$ cat config.mk
export PLATFORM = ihp-sg13g2
export DESIGN_NAME = img_upscaler_flat
export DESIGN_NICKNAME = d
export VERILOG_FILES = /design/src/rtl/img_upscaler_if.sv /design/src/rtl/img_upscaler.sv /design/src/flat_wrapper.sv
export SDC_FILE = /design/constraint.sdc
export NUM_CORES = 1
export LEC_CHECK = 0
export ABC_CLOCK_PERIOD_IN_PS = 3100
export BUFFER_PORTS_ARGS = -buffer_cell sg13g2_buf_4
export CORE_ASPECT_RATIO = 2
export CORE_MARGIN = 20
export CORE_UTILIZATION = 31
export CTS_CLUSTER_SIZE = 6
export DETAILED_ROUTE_END_ITERATION = 10
export GPL_TIMING_DRIVEN = 0
export MAX_ROUTING_LAYER = Metal4
export RECOVER_POWER = 50
export REMOVE_ABC_BUFFERS = 1
export SLEW_MARGIN = 10
export SYNTH_ARGS = -nofsm -noshare
export SYNTH_HDL_FRONTEND = slang
export SYNTH_SLANG_ARGS = --single-unit
$ cat constraint.sdc
create_clock -name clk -period 3.1 [get_ports clk]
set_input_delay 0.465 -clock clk [delete_from_list [all_inputs] [get_ports clk]]
set_output_delay 0.465 -clock clk [all_outputs]
set_load 0.05 [all_outputs]
$ cat src/rtl/img_upscaler_if.sv
// Pixel stream bundle for the upscaler: resized pixels in, full-size pixels out.
// The DUT side uses the slave modport and the source/sink side uses master.
interface img_upscaler_if #(
    parameter int unsigned PXL_W = 8
);
    logic [PXL_W-1:0] rsz_pxl_data_i;
    logic             rsz_pxl_vld_i;
    logic             rsz_pxl_rdy_o;
    logic [PXL_W-1:0] pxl_data_o;
    logic             pxl_vld_o;
    logic             pxl_rdy_i;
    logic             pxl_eol_o;
    logic             pxl_eof_o;

    modport master (
        output rsz_pxl_data_i, rsz_pxl_vld_i, pxl_rdy_i,
        input  rsz_pxl_rdy_o, pxl_data_o, pxl_vld_o, pxl_eol_o, pxl_eof_o
    );

    modport slave (
        input  rsz_pxl_data_i, rsz_pxl_vld_i, pxl_rdy_i,
        output rsz_pxl_rdy_o, pxl_data_o, pxl_vld_o, pxl_eol_o, pxl_eof_o
    );
endinterface

$ cat src/rtl/img_upscaler.sv
// Nearest-neighbour upscaler: buffers one resized frame, then replays each
// stored pixel over a blk_w x blk_h block of the full-size output frame.
module img_upscaler #(
    parameter int unsigned IMG_WIDTH_MAX_SIZE   = 1024,
    parameter int unsigned IMG_HEIGHT_MAX_SIZE  = 1024,
    parameter int unsigned RSZ_IMG_WIDTH_SIZE   = 8,
    parameter int unsigned RSZ_IMG_HEIGHT_SIZE  = 8,
    parameter int unsigned PXL_PRIM_COLOR_NUM   = 1,
    parameter int unsigned PXL_PRIM_COLOR_W     = 8,
    localparam int unsigned IMG_WIDTH_IDX_W      = $clog2(IMG_WIDTH_MAX_SIZE),
    localparam int unsigned IMG_HEIGHT_IDX_W     = $clog2(IMG_HEIGHT_MAX_SIZE),
    localparam int unsigned RSZ_IMG_WIDTH_IDX_W  = $clog2(RSZ_IMG_WIDTH_SIZE),
    localparam int unsigned RSZ_IMG_HEIGHT_IDX_W = $clog2(RSZ_IMG_HEIGHT_SIZE),
    localparam int unsigned PXL_W                = PXL_PRIM_COLOR_NUM * PXL_PRIM_COLOR_W
) (
    input  logic                      clk,
    input  logic                      rst_n,
    input  logic [IMG_WIDTH_IDX_W:0]  img_width_i,
    input  logic [IMG_HEIGHT_IDX_W:0] img_height_i,
    img_upscaler_if.slave             bus,
    output logic                      busy_o
);

    localparam int unsigned WW = IMG_WIDTH_IDX_W + 1;
    localparam int unsigned HW = IMG_HEIGHT_IDX_W + 1;
    localparam int unsigned CW = RSZ_IMG_WIDTH_IDX_W;
    localparam int unsigned RW = RSZ_IMG_HEIGHT_IDX_W;
    localparam int unsigned DEPTH = RSZ_IMG_HEIGHT_SIZE * RSZ_IMG_WIDTH_SIZE;

    localparam logic [WW-1:0]    W_MAX    = WW'(IMG_WIDTH_MAX_SIZE);
    localparam logic [HW-1:0]    H_MAX    = HW'(IMG_HEIGHT_MAX_SIZE);
    localparam logic [CW-1:0]    COL_LAST = CW'(RSZ_IMG_WIDTH_SIZE - 1);
    localparam logic [RW-1:0]    ROW_LAST = RW'(RSZ_IMG_HEIGHT_SIZE - 1);
    localparam logic [RW+CW-1:0] ADDR0    = '0;

    typedef enum logic {
        LOAD,
        EMIT
    } state_t;

    state_t state;
    state_t stateNext;

    logic [PXL_W-1:0] pixBuf [DEPTH];

    logic [CW-1:0] ldCol;
    logic [RW-1:0] ldRow;
    logic [WW-1:0] blkW;
    logic [HW-1:0] blkH;
    logic          busy;

    logic [WW-1:0] subCol, subColNext;
    logic [CW-1:0] rszCol, rszColNext;
    logic [HW-1:0] subRow, subRowNext;
    logic [RW-1:0] rszRow, rszRowNext;

    logic [PXL_W-1:0] pxlData;
    logic             pxlVld;
    logic             pxlEol;
    logic             pxlEof;
    logic             rszRdy;

    logic [WW-1:0] satW, shW, blkWIn;
    logic [HW-1:0] satH, shH, blkHIn;

    logic inHs, outHs, ldFirst, ldLast;
    logic nextEol, nextEof, firstEol, firstEof;

    assign inHs    = bus.rsz_pxl_vld_i && (state == LOAD);
    assign outHs   = pxlVld && bus.pxl_rdy_i;
    assign ldFirst = inHs && (ldRow == '0) && (ldCol == '0);
    assign ldLast  = inHs && (ldRow == ROW_LAST) && (ldCol == COL_LAST);

    // Saturate before the shift so oversize requests collapse to the largest block.
    always_comb begin
        satW   = (img_width_i  > W_MAX) ? W_MAX : img_width_i;
        satH   = (img_height_i > H_MAX) ? H_MAX : img_height_i;
        shW    = satW >> CW;
        shH    = satH >> RW;
        blkWIn = (shW == '0) ? WW'(1) : shW;
        blkHIn = (shH == '0) ? HW'(1) : shH;
    end

    always_ff @(posedge clk) begin
        if (!rst_n) begin
            state <= LOAD;
        end else begin
            state <= stateNext;
        end
    end

    always_comb begin
        stateNext = state;
        rszRdy    = 1'b0;
        case (state)
            LOAD: begin
                rszRdy = 1'b1;
                if (bus.rsz_pxl_vld_i && (ldRow == ROW_LAST) && (ldCol == COL_LAST)) begin
                    stateNext = EMIT;
                end
            end
            EMIT: begin
                if (pxlVld && bus.pxl_rdy_i && pxlEof) begin
                    stateNext = LOAD;
                end
            end
        endcase
    end

    // Load side: raster write pointer, dimension latch and busy flag.
    always_ff @(posedge clk) begin
        if (!rst_n) begin
            ldCol <= '0;
            ldRow <= '0;
            blkW  <= WW'(1);
            blkH  <= HW'(1);
            busy  <= 1'b0;
        end else begin
            if (inHs) begin
                ldCol <= ldCol + 1'b1;
                if (ldCol == COL_LAST) begin
                    ldRow <= ldRow + 1'b1;
                end
            end
            if (ldFirst) begin
                blkW <= blkWIn;
                blkH <= blkHIn;
                busy <= 1'b1;
            end
            if (outHs && pxlEof) begin
                busy <= 1'b0;
            end
        end
    end

    always_ff @(posedge clk) begin
        if (inHs) begin
            pixBuf[{ldRow, ldCol}] <= bus.rsz_pxl_data_i;
        end
    end

    // Counter cascade: sub_col -> rsz_col -> sub_row -> rsz_row.
    always_comb begin
        subColNext = subCol + 1'b1;
        rszColNext = rszCol;
        subRowNext = subRow;
        rszRowNext = rszRow;
        if (subCol == blkW - 1'b1) begin
            subColNext = '0;
            rszColNext = rszCol + 1'b1;
            if (rszCol == COL_LAST) begin
                subRowNext = subRow + 1'b1;
                if (subRow == blkH - 1'b1) begin
                    subRowNext = '0;
                    rszRowNext = rszRow + 1'b1;
                end
            end
        end
    end

    // Flags are registered alongside the data, so they are derived from the
    // counter values the next output will carry.
    always_comb begin
        nextEol  = (subColNext == blkW - 1'b1) && (rszColNext == COL_LAST);
        nextEof  = nextEol && (subRowNext == blkH - 1'b1) && (rszRowNext == ROW_LAST);
        firstEol = (blkW == WW'(1)) && (COL_LAST == '0);
        firstEof = firstEol && (blkH == HW'(1)) && (ROW_LAST == '0);
    end

    always_ff @(posedge clk) begin
        if (!rst_n) begin
            subCol  <= '0;
            rszCol  <= '0;
            subRow  <= '0;
            rszRow  <= '0;
            pxlVld  <= 1'b0;
            pxlData <= '0;
            pxlEol  <= 1'b0;
            pxlEof  <= 1'b0;
        end else if (ldLast) begin
            subCol  <= '0;
            rszCol  <= '0;
            subRow  <= '0;
            rszRow  <= '0;
            pxlVld  <= 1'b1;
            pxlData <= pixBuf[ADDR0];
            pxlEol  <= firstEol;
            pxlEof  <= firstEof;
        end else if (outHs) begin
            if (pxlEof) begin
                subCol <= '0;
                rszCol <= '0;
                subRow <= '0;
                rszRow <= '0;
                pxlVld <= 1'b0;
                pxlEol <= 1'b0;
                pxlEof <= 1'b0;
            end else begin
                subCol  <= subColNext;
                rszCol  <= rszColNext;
                subRow  <= subRowNext;
                rszRow  <= rszRowNext;
                pxlData <= pixBuf[{rszRowNext, rszColNext}];
                pxlEol  <= nextEol;
                pxlEof  <= nextEof;
            end
        end
    end

    assign bus.rsz_pxl_rdy_o = rszRdy;
    assign bus.pxl_data_o    = pxlData;
    assign bus.pxl_vld_o     = pxlVld;
    assign bus.pxl_eol_o     = pxlEol;
    assign bus.pxl_eof_o     = pxlEof;
    assign busy_o            = busy;

endmodule

$ cat src/flat_wrapper.sv
// flat-port wrapper written by rule: the top's interface ports become plain ports
module img_upscaler_flat 
#(
    parameter int unsigned IMG_WIDTH_MAX_SIZE   = 1024,
    parameter int unsigned IMG_HEIGHT_MAX_SIZE  = 1024,
    parameter int unsigned RSZ_IMG_WIDTH_SIZE   = 8,
    parameter int unsigned RSZ_IMG_HEIGHT_SIZE  = 8,
    parameter int unsigned PXL_PRIM_COLOR_NUM   = 1,
    parameter int unsigned PXL_PRIM_COLOR_W     = 8,
    localparam int unsigned IMG_WIDTH_IDX_W      = $clog2(IMG_WIDTH_MAX_SIZE),
    localparam int unsigned IMG_HEIGHT_IDX_W     = $clog2(IMG_HEIGHT_MAX_SIZE),
    localparam int unsigned RSZ_IMG_WIDTH_IDX_W  = $clog2(RSZ_IMG_WIDTH_SIZE),
    localparam int unsigned RSZ_IMG_HEIGHT_IDX_W = $clog2(RSZ_IMG_HEIGHT_SIZE),
    localparam int unsigned PXL_W                = PXL_PRIM_COLOR_NUM * PXL_PRIM_COLOR_W
)
  (clk, rst_n, img_width_i, img_height_i, busy_o, bus_rsz_pxl_data_i, bus_rsz_pxl_vld_i, bus_pxl_rdy_i, bus_rsz_pxl_rdy_o, bus_pxl_data_o, bus_pxl_vld_o, bus_pxl_eol_o, bus_pxl_eof_o);
  img_upscaler_if #(.PXL_W(8)) bus_i ();
  input  logic clk;
  input  logic rst_n;
  input  logic [IMG_WIDTH_IDX_W:0] img_width_i;
  input  logic [IMG_HEIGHT_IDX_W:0] img_height_i;
  output logic busy_o;
  input wire logic [$bits(bus_i.rsz_pxl_data_i)-1:0] bus_rsz_pxl_data_i;
  input wire logic [$bits(bus_i.rsz_pxl_vld_i)-1:0] bus_rsz_pxl_vld_i;
  input wire logic [$bits(bus_i.pxl_rdy_i)-1:0] bus_pxl_rdy_i;
  output wire logic [$bits(bus_i.rsz_pxl_rdy_o)-1:0] bus_rsz_pxl_rdy_o;
  output wire logic [$bits(bus_i.pxl_data_o)-1:0] bus_pxl_data_o;
  output wire logic [$bits(bus_i.pxl_vld_o)-1:0] bus_pxl_vld_o;
  output wire logic [$bits(bus_i.pxl_eol_o)-1:0] bus_pxl_eol_o;
  output wire logic [$bits(bus_i.pxl_eof_o)-1:0] bus_pxl_eof_o;
  assign bus_i.rsz_pxl_data_i = bus_rsz_pxl_data_i;
  assign bus_i.rsz_pxl_vld_i = bus_rsz_pxl_vld_i;
  assign bus_i.pxl_rdy_i = bus_pxl_rdy_i;
  assign bus_rsz_pxl_rdy_o = bus_i.rsz_pxl_rdy_o;
  assign bus_pxl_data_o = bus_i.pxl_data_o;
  assign bus_pxl_vld_o = bus_i.pxl_vld_o;
  assign bus_pxl_eol_o = bus_i.pxl_eol_o;
  assign bus_pxl_eof_o = bus_i.pxl_eof_o;
  img_upscaler #(.IMG_WIDTH_MAX_SIZE(IMG_WIDTH_MAX_SIZE), .IMG_HEIGHT_MAX_SIZE(IMG_HEIGHT_MAX_SIZE), .RSZ_IMG_WIDTH_SIZE(RSZ_IMG_WIDTH_SIZE), .RSZ_IMG_HEIGHT_SIZE(RSZ_IMG_HEIGHT_SIZE), .PXL_PRIM_COLOR_NUM(PXL_PRIM_COLOR_NUM), .PXL_PRIM_COLOR_W(PXL_PRIM_COLOR_W)) u_core (.clk(clk), .rst_n(rst_n), .img_width_i(img_width_i), .img_height_i(img_height_i), .bus(bus_i), .busy_o(busy_o));
endmodule
==> Flow_metrics.wiki, run 1 <==
{| class="wikitable"
! Metric !! Value
|-
| Fraction of layout instances using a drive strength above 1 || 0.09560
|-
| Pins over their fanout limit || 1
|-
| Antenna-violating nets left || 0
|-
| Run status || finished with violations
|-
| Area added between synthesis and finish || 19.78%
|-
| Number of flip-flops and latches in the synthesized netlist || between 500 and 600
|-
| Wire length on Metal4 || 17.31 mm
|-
| Number of I/O pins || 47
|-
| Layout fillers || ~10,000
|-
| Number of cells produced by synthesis || 2,534
|-
| Pwr per Cell Area || 304.5 nW/um^2
|-
| Core footprint || 172,700 sq um
|-
| Die Span Y || 629.9 um
|-
| Hold crit path type || flop to flop
|-
| Min setup slack post-route || 75.18 ps
|-
| Clock tree from TritonCTS || done
|-
| Minimum setup slack after placement || -2182 ps
|-
| Final Cycle Share || 0.9757
|-
| Wirelength per Cell || 42.13 um
|-
| Gr ovfl total || 0
|-
| Clock skew after layout || 15.02 ps
|-
| Instance area at placement || around 58,000 sq um
|-
| Sum of routed wire segments on Metal2 || 73.72 mm
|-
| Max clock buf depth || 3
|-
| Hold-critical path depth || 2
|-
| Largest voltage drop on the vdd net || 0.008315 V
|-
| Slew of the pin with the lowest slew margin || 871.4 ps
|-
| Crit start category || flop
|-
| Kind of critical path || flop to flop
|-
| Global-route wire length before repair || 191.9 mm
|-
| Area of all placed cells without fillers || 64,600 sq um
|-
| Metal3 WL post-DR || 47.07 mm
|-
| Total Power Consumption || 19.67 mW
|-
| Effective utilization at floorplan || 0.3123
|-
| Clock tree sinks || 575
|-
| Max_slew headroom || 0.6525
|-
| Clock-pin transition on the worst setup and hold timing paths || approximately 20 ps
|-
| Final WL || roughly 140 mm
|-
| Max Clock Freq || 330.6 MHz
|-
| Maximum number of pins on one net before global-route repair || 17
|-
| Synth warnings || 1
|-
| CTS Root Buffer Type || sg13g2_buf_16
|-
| GRT Overall Usage || 0.1158
|-
| Number of tap instances || 0
|-
| Mean instance size in the synthesized netlist || 21.28 sq um
|-
| Maximum Capacitance Violations || 0
|-
| Violations in the final reports || fanout limit
|-
| Setup repair after global routing missed its margin || true
|-
| Port Buffers || 43
|-
| Maximum net fanout on the critical path || 8
|-
| Worst Reg2Reg Path Length in Cells || 17
|-
| Area taken by flip-flops and latches || around 28,000 sq um
|-
| Vias/cell || approximately 6.8
|-
| # hold bufs at CTS || 0
|-
| Final hold viol count || 0
|-
| Layout net count || 3,309
|-
| Required time at the endpoint of the critical path || 3310 ps
|-
| Final setup violation count || 0
|-
| CP Data Arrival Time || approximately 3200 ps
|-
| Full die area || about 210,000 sq um
|-
| Static Leakage || a little over 7000 nW
|-
| Router iterations before antenna repair || 5
|-
| Fin crit period || 3025 ps
|-
| Vias in the first global route || between 20,000 and 25,000
|-
| Routability-driven placement congestion ratio || ~0.56
|-
| CTS buffer count || 113
|-
| Cell area after technology mapping || ~54,000 sq um
|-
| CTS H-tree depth || 4
|-
| Prevailing post-synth register cell || sg13g2_dfrbpq_1
|-
| Part of the Yosys area used for sequential elements || 0.5223
|-
| Worst-skew pair later-pin latency || 350 ps
|-
| Total number of vias || 22,167
|-
| Number of rows in the core area || about 160
|-
| Width of the die || around 330 um
|-
| Multi-input gate area || 23,030 sq um
|-
| Residual DRC count || 0
|-
| Final max-slew violation count || 0
|-
| DRT iter0 DRCs || 1,814
|-
| DPL Wire Length || 107.1 mm
|-
| Unique masters post-synth || 36
|-
| Antenna violations before repair || 8
|-
| Worst setup EP type || flop
|}
[path summary, 6_finish.rpt]
path                        start  slack (ps)                        to
min reg2reg  u_core.bus.pxl_eol_o         290      u_core.bus.pxl_eol_o
min          u_core.bus.pxl_eol_o         290      u_core.bus.pxl_eol_o
max              u_core.rszCol[0]          80  u_core.bus.pxl_data_o[3]
max reg2reg      u_core.rszCol[0]          80  u_core.bus.pxl_data_o[3]
[layer usage]
layer   part of all wire  vias up  track usage
Metal1                 -    10450            -
Metal2              0.53    10528       0.2242
Metal3              0.34     1189       0.1016
Metal4              0.13        0      0.02510
Metal5                 0        -            -
[cell usage in the layout, fill, tap and decap left out, drive strengths merged]
master	instances
mux2	613
tiehi	575
dfrbpq	575
buf	471
nor2	192
nand2	130
o21ai	104
a21oi	75
mux4	72
a22oi	53
nor3	50
xnor2	42
a221oi	40
inv	39
nand3	37
nor4	31
nand4	28
nand2b	28
nor2b	26
and2	18
xor2	16
or2	15
nand3b	15
a21o	12
or4	7
or3	5
antennanp	4
and3	4
and4	1
[Yosys cell counts, types with 9 or more instances]
cell type | number | area [sq um]
sg13g2_a221oi_1 | 40 | 580.6
sg13g2_nand3_1 | 37 | 335.7
sg13g2_o21ai_1 | 104 | 943.5
sg13g2_dfrbpq_1 | 575 | 28170
sg13g2_xnor2_1 | 42 | 609.6
sg13g2_a21oi_1 | 75 | 680.4
sg13g2_xor2_1 | 16 | 232.2
sg13g2_nand4_1 | 28 | 304.8
sg13g2_buf_4 | 17 | 246.8
sg13g2_mux2_1 | 613 | 11120
sg13g2_a22oi_1 | 53 | 575.0
sg13g2_inv_1 | 38 | 206.8
sg13g2_nor4_1 | 22 | 239.5
sg13g2_nand2b_1 | 27 | 244.9
sg13g2_nor4_2 | 9 | 196.0
sg13g2_nand2_1 | 128 | 929.0
sg13g2_buf_8 | 21 | 495.3
sg13g2_buf_1 | 240 | 1742
sg13g2_nor2b_1 | 26 | 235.9
sg13g2_a21o_1 | 12 | 152.4
sg13g2_or2_1 | 15 | 136.1
sg13g2_nor2_1 | 190 | 1379
sg13g2_nor3_1 | 50 | 453.6
sg13g2_mux4_1 | 72 | 2743
sg13g2_and2_1 | 18 | 163.3
sg13g2_nand3b_1 | 15 | 190.5
sg13g2_buf_2 | 26 | 235.9
[cell type report]
type                       instances  area share
timing repair buffer             358     0.05952
sequential                       575      0.4365
clock inverter                     1  0.00008426
clock buffer                     113     0.07935
inverter                          38    0.003202
multi-input combinational       1614      0.3564
antenna                            4   0.0003370
tie                              575     0.06460
[power breakdown]
part | internal [mW] | switching (mW)
registers | 10.3 | 0.0763
clock network | 5.28 | 2.52
logic | 0.687 | 0.825
total | 16.2 | 3.42
[logic make-up after synthesis]
family / count (synthesis) / share of synthesized area
compound gates: 284 / 0.05437
xor+xnor: 58 / 0.01561
buf+inv: 344 / 0.05595
flops: 575 / 0.5223
mux: 685 / 0.2571
other cells: 1 / 0.0001346
simple gates: 587 / 0.09451
[per-stage QoR]
stage	TNS [ps]	hold slack (ps)	cells	util
6_report	0	291.2	3278	0.3741
3_3_place_gp	-121040	288.4	2845	0.3238
5_1_grt	-28.30	202.5	3274	0.3740
2_1_floorplan	-41050	278.4	2802	-
4_1_cts	-40.68	213.5	3249	0.3703
3_5_place_dp	-17110	291.6	3109	0.3349
[timing repair]
action | 4_1_cts | 5_1_grt
endpoints found under the setup margin | 10 | 10
resized for setup | 165 | 84
setup buffers | 28 | 25
pin swaps | 26 | 43
[sequential cells by signal, summed over array words and instances, names as in the netlist, 3 cells and up]
name                   cells
u_core.rszCol              3
u_core.ldCol               3
u_core.subRow             11
u_core.blkW                8
u_core.subCol             11
u_core.ldRow               3
u_core.rszRow              3
u_core.bus.pxl_data_o      8
u_core.pixBuf            512
u_core.blkH                8
[critical path, cell delays in order, from the launching register on]
cell             delay [ps]
sg13g2_dfrbpq_2         290
sg13g2_buf_8            140
sg13g2_and2_2           150
sg13g2_nand3b_1         170
sg13g2_nor4_2           200
sg13g2_buf_8            120
sg13g2_buf_8             80
sg13g2_xnor2_1          110
sg13g2_buf_8            120
sg13g2_buf_16            80
sg13g2_buf_4            120
sg13g2_buf_4            170
sg13g2_mux2_1           190
sg13g2_a221oi_1         300
sg13g2_nor3_1           110
sg13g2_nor3_2           190
sg13g2_or3_2            210
sg13g2_nand3_1          100
Note: power is estimated with default switching activity, not from simulation.
==> run 2, diff against run 1 <==
--- a/config.mk
+++ b/config.mk
@@ -9,7 +9,7 @@
 export BUFFER_PORTS_ARGS = -buffer_cell sg13g2_buf_4
 export CORE_ASPECT_RATIO = 2
 export CORE_MARGIN = 20
-export CORE_UTILIZATION = 31
+export CORE_UTILIZATION = 35
 export CTS_CLUSTER_SIZE = 6
 export DETAILED_ROUTE_END_ITERATION = 10
 export GPL_TIMING_DRIVEN = 0
==> constraint.sdc (replaced) <==
create_clock -name clk -period 3.1 [get_ports clk]
set_input_delay 0.155 -clock clk [delete_from_list [all_inputs] [get_ports clk]]
set_output_delay 0.155 -clock clk [all_outputs]
set_load 0.05 [all_outputs]
==> run 2 against run 1 <==
Compared with the run above: the run ends with fanout limit, setup timing unresolved; power hardly changed; sequential power is essentially flat; critical endpoint is now u_core.bus.pxl_data_o[0]; via count grew 1.3%; sequential share of layout area down 0.35 points; non-clock buffer count grew 53; highest routed layer unchanged; setup slack lost 88 ps; clock power about the same; cell count grew 1.5%; combinational power about the same; final area rose by 0.82%; die area down 10%; first-iteration DRC count down 2.1%.
==> Flow_metrics.wiki, run 2 (same netlist as run 1, synthesis figures left out) <==
{| class="wikitable"
! Metric !! Value
|-
| Total number of vias || 22,451 (+1.3%)
|-
| Maximum net fanout on the critical path || 8 (unchanged)
|-
| Router iterations before antenna repair || 5 (unchanged)
|-
| DPL Wire Length || 106.3 mm (-0.72%)
|-
| Switching fraction of total power || 0.1746 (+0.0006497)
|-
| Global-route wire length before repair || 191.0 mm (-0.47%)
|-
| Max_slew headroom || 0.6237 (-0.02881)
|-
| Share of power burned in registers || 0.526 (about the same)
|-
| Kind of critical path || flop to flop
|-
| Library cell contributing the largest single delay on the critical path || sg13g2_nor4_2
|-
| Core footprint || 152,800 sq um (-11%)
|-
| Number of rows in the core area || 146 (-5.8%)
|-
| Static Leakage || 5904 nW (-18%)
|-
| Vias in the first global route || 21,341 (-1.5%)
|-
| Antenna-violating nets left || 0 (unchanged)
|-
| Violations in the final reports || fanout limit, setup timing
|-
| Max incr delay on CP || 360 ps (+60 ps)
|-
| Area taken by flip-flops and latches || 28,200 sq um (about the same)
|-
| Port Buffers || 43 (unchanged)
|-
| Worst-skew pair later-pin latency || 350 ps (about the same)
|-
| Width of the die || 317.6 um (-5.2%)
|-
| Residual DRC count || 0 (unchanged)
|-
| Largest Register || u_core.pixBuf
|-
| Run status || finished with violations
|-
| Biggest registers after layout || u_core.pixBuf x512, u_core.subCol x11, u_core.subRow x11
|-
| Die Span Y || 595.1 um (-5.5%)
|-
| Cells along the critical path || xor2_1 > and2_1 > a221oi_1 > buf_2 > buf_8 > nor4_2 > buf_8 > buf_16 > xnor2_1 > buf_8 > buf_2 > buf_4 > buf_4 > nor3_1 > nor4_2 > o21ai_1 > nor4_2 > a21o_1
|-
| Maximum number of pins on one net before global-route repair || 17 (unchanged)
|-
| Vias/cell || 6.748 (-0.21%)
|-
| Instance area at placement || 57,840 sq um (about the same)
|-
| Gr ovfl total || 0 (unchanged)
|-
| Clock skew after layout || 17.20 ps (+2.175 ps)
|-
| TNS Setup || -12.53 ps (-12.53 ps)
|-
| Final hold viol count || 0 (unchanged)
|-
| Clock tree from TritonCTS || done
|-
| Most used cells in the layout excluding fill and tap cells || sg13g2_mux2_1 (611), sg13g2_tiehi (575), sg13g2_dfrbpq_1 (559), sg13g2_buf_1 (266), sg13g2_nor2_1 (184)
|-
| Area of all placed cells without fillers || 65,130 sq um (+0.82%)
|-
| Final Cycle Share || 1.004 (+0.02829)
|-
| Slew of the pin with the lowest slew margin || 943.6 ps (+72.24 ps)
|-
| Pwr per Cell Area || 301.8 nW/um^2 (-0.90%)
|-
| Final WL || 138.4 mm (+0.25%)
|-
| Layout fillers || 8,844 (-15%)
|-
| Minimum setup slack after placement || -2377 ps (-195.1 ps)
|-
| Count of buffer and inverter cells on the critical path || 8 (+1)
|-
| Antenna violations before repair || 3 (-5)
|-
| Combinational group share of total power || 0.076 (about the same)
|-
| Hold crit path type || primary input to flop
|-
| Part of the total power dissipated in the clock network || 0.398 (about the same)
|-
| CTS buffer count || 113 (unchanged)
|-
| Max Clock Freq || 321.3 MHz (-2.8%)
|-
| Effective utilization at floorplan || 0.3528 (+0.04052)
|-
| Final setup violation count || 1 (+1)
|-
| Flip-flop count of the largest register after layout || 512 (unchanged)
|-
| Crit start category || flop
|-
| Routability-driven placement congestion ratio || 0.5810 (+3.5%)
|-
| Largest voltage drop on the vdd net || 0.004826 V (-42%)
|-
| Required time at the endpoint of the critical path || 3320 ps (about the same)
|-
| GRT Overall Usage || 0.1289 (+0.01308)
|-
| Min setup slack post-route || -12.53 ps (-87.70 ps)
|-
| Clock-pin transition on the worst setup and hold timing paths || 30 ps (about the same)
|-
| Fraction of layout instances using a drive strength above 1 || 0.09528 (-0.0003207)
|-
| Number of tap instances || 0 (unchanged)
|-
| Most common library cell in the layout ignoring fill and taps || sg13g2_mux2_1
|-
| Fin crit period || 3113 ps (+87.70 ps)
|-
| Util after Layout || 0.4261 (+0.05201)
|-
| Gate family responsible for the most delay along the worst path || buffers and inverters
|-
| CP Data Arrival Time || 3340 ps (+100 ps)
|-
| Worst setup EP type || flop
|-
| N_diodes || 0 (-4)
|-
| DRT iter0 DRCs || 1,775 (-2.1%)
|-
| Maximum Capacitance Violations || 0 (unchanged)
|-
| Clock tree sinks || 575 (unchanged)
|-
| CTS Root Buffer Type || sg13g2_buf_16
|-
| Multi-input gate area || 23,020 sq um (about the same)
|-
| Wirelength per Cell || 41.61 um (-1.2%)
|-
| Area added between synthesis and finish || 20.77%
|-
| CTS H-tree depth || 4 (unchanged)
|-
| Setup repair after global routing missed its margin || true
|-
| Pins over their fanout limit || 1 (unchanged)
|-
| Full die area || 189,000 sq um (-10%)
|-
| Layout net count || 3,362 (+1.6%)
|-
| Final max-slew violation count || 0 (unchanged)
|-
| Internal power summed over all cells || 16.22 mW (-0.16%)
|-
| Number of I/O pins || 47 (unchanged)
|-
| Max clock buf depth || 3 (unchanged)
|-
| Sw Pwr || 3.432 mW (+0.29%)
|}
[run 2: cell count changes in the layout (fill, tap and decap cells not counted), moves of 3 or more]
cell | before | now
sg13g2_dlygate4sd3_1 | 0 | 16
sg13g2_buf_1 | 232 | 266
sg13g2_antennanp | 4 | 0
sg13g2_buf_2 | 35 | 38
[run 2: repair_timing]
| action | 4_1_cts | 5_1_grt |
|---|---|---|
| hold buffers | 16 | 0 |
| hold endpoints to repair | 17 | 0 |
| endpoints found under the setup margin | 10 | 9 |
| resized for setup | 175 | 77 |
| setup buffers | 29 | 61 |
| pin swaps | 23 | 42 |
[run 2: power by group through the flow]
stage	logic, mW	clock network [mW]	registers [mW]
global route	1.59	8.09	10.4
global placement	1.49	0	10.4
floorplan	0.890	0	10.4
finish	1.49	7.82	10.3
detailed placement	1.27	0	10.4
CTS	1.39	7.82	10.3
[run 2: worst paths after layout]
path,start,end,slack [ps],cells past startpoint
setup / recovery,u_core.blkW[4],u_core.bus.pxl_data_o[0],-10,18
hold / removal,bus_rsz_pxl_data_i[7],u_core.pixBuf[19][7],70,2
setup reg to reg,u_core.blkW[4],u_core.bus.pxl_data_o[0],-10,18
hold reg to reg,u_core.bus.pxl_eol_o,u_core.bus.pxl_eol_o,290,2
[run 2: worst register-to-register path, delay by kind of cell, from the launching register on]
family	cells	stage delay [ps]
AO/OA/AOI/OAI	3	400
flip-flops	1	210
AND/OR/NAND/NOR	5	980
buffers and inverters	8	1060
XOR/XNOR	2	360
[run 2: metal layers]
| metal | up-vias | global-route usage | routed length, um |
|---|---|---|---|
| Metal3 | 1121 | 0.1121 | 47520 |
| Metal1 | 10570 | - | - |
| Metal4 | 0 | 0.02377 | 16020 |
| Metal2 | 10760 | 0.2552 | 74900 |
| Metal5 | - | - | 0 |
[run 2: per-stage QoR]
stage	instances	power, mW	hold slack [ps]
after floorplan	2802	11.29	219.3
after global placement	2845	11.91	292.6
after detailed placement	3111	11.69	297.8
after CTS	3266	19.56	13.79
after global routing	3327	20.03	7.224
final	3327	19.65	66.67
[run 2: cell type report]
class | count | share of cell area
Clock buffer | 113 | 0.07870
Multi-Input combinational cell | 1614 | 0.3535
Sequential cell | 575 | 0.4329
Tie cell | 575 | 0.06407
Inverter | 38 | 0.003231
Clock inverter | 1 | 0.00008357
Timing Repair Buffer | 411 | 0.06753
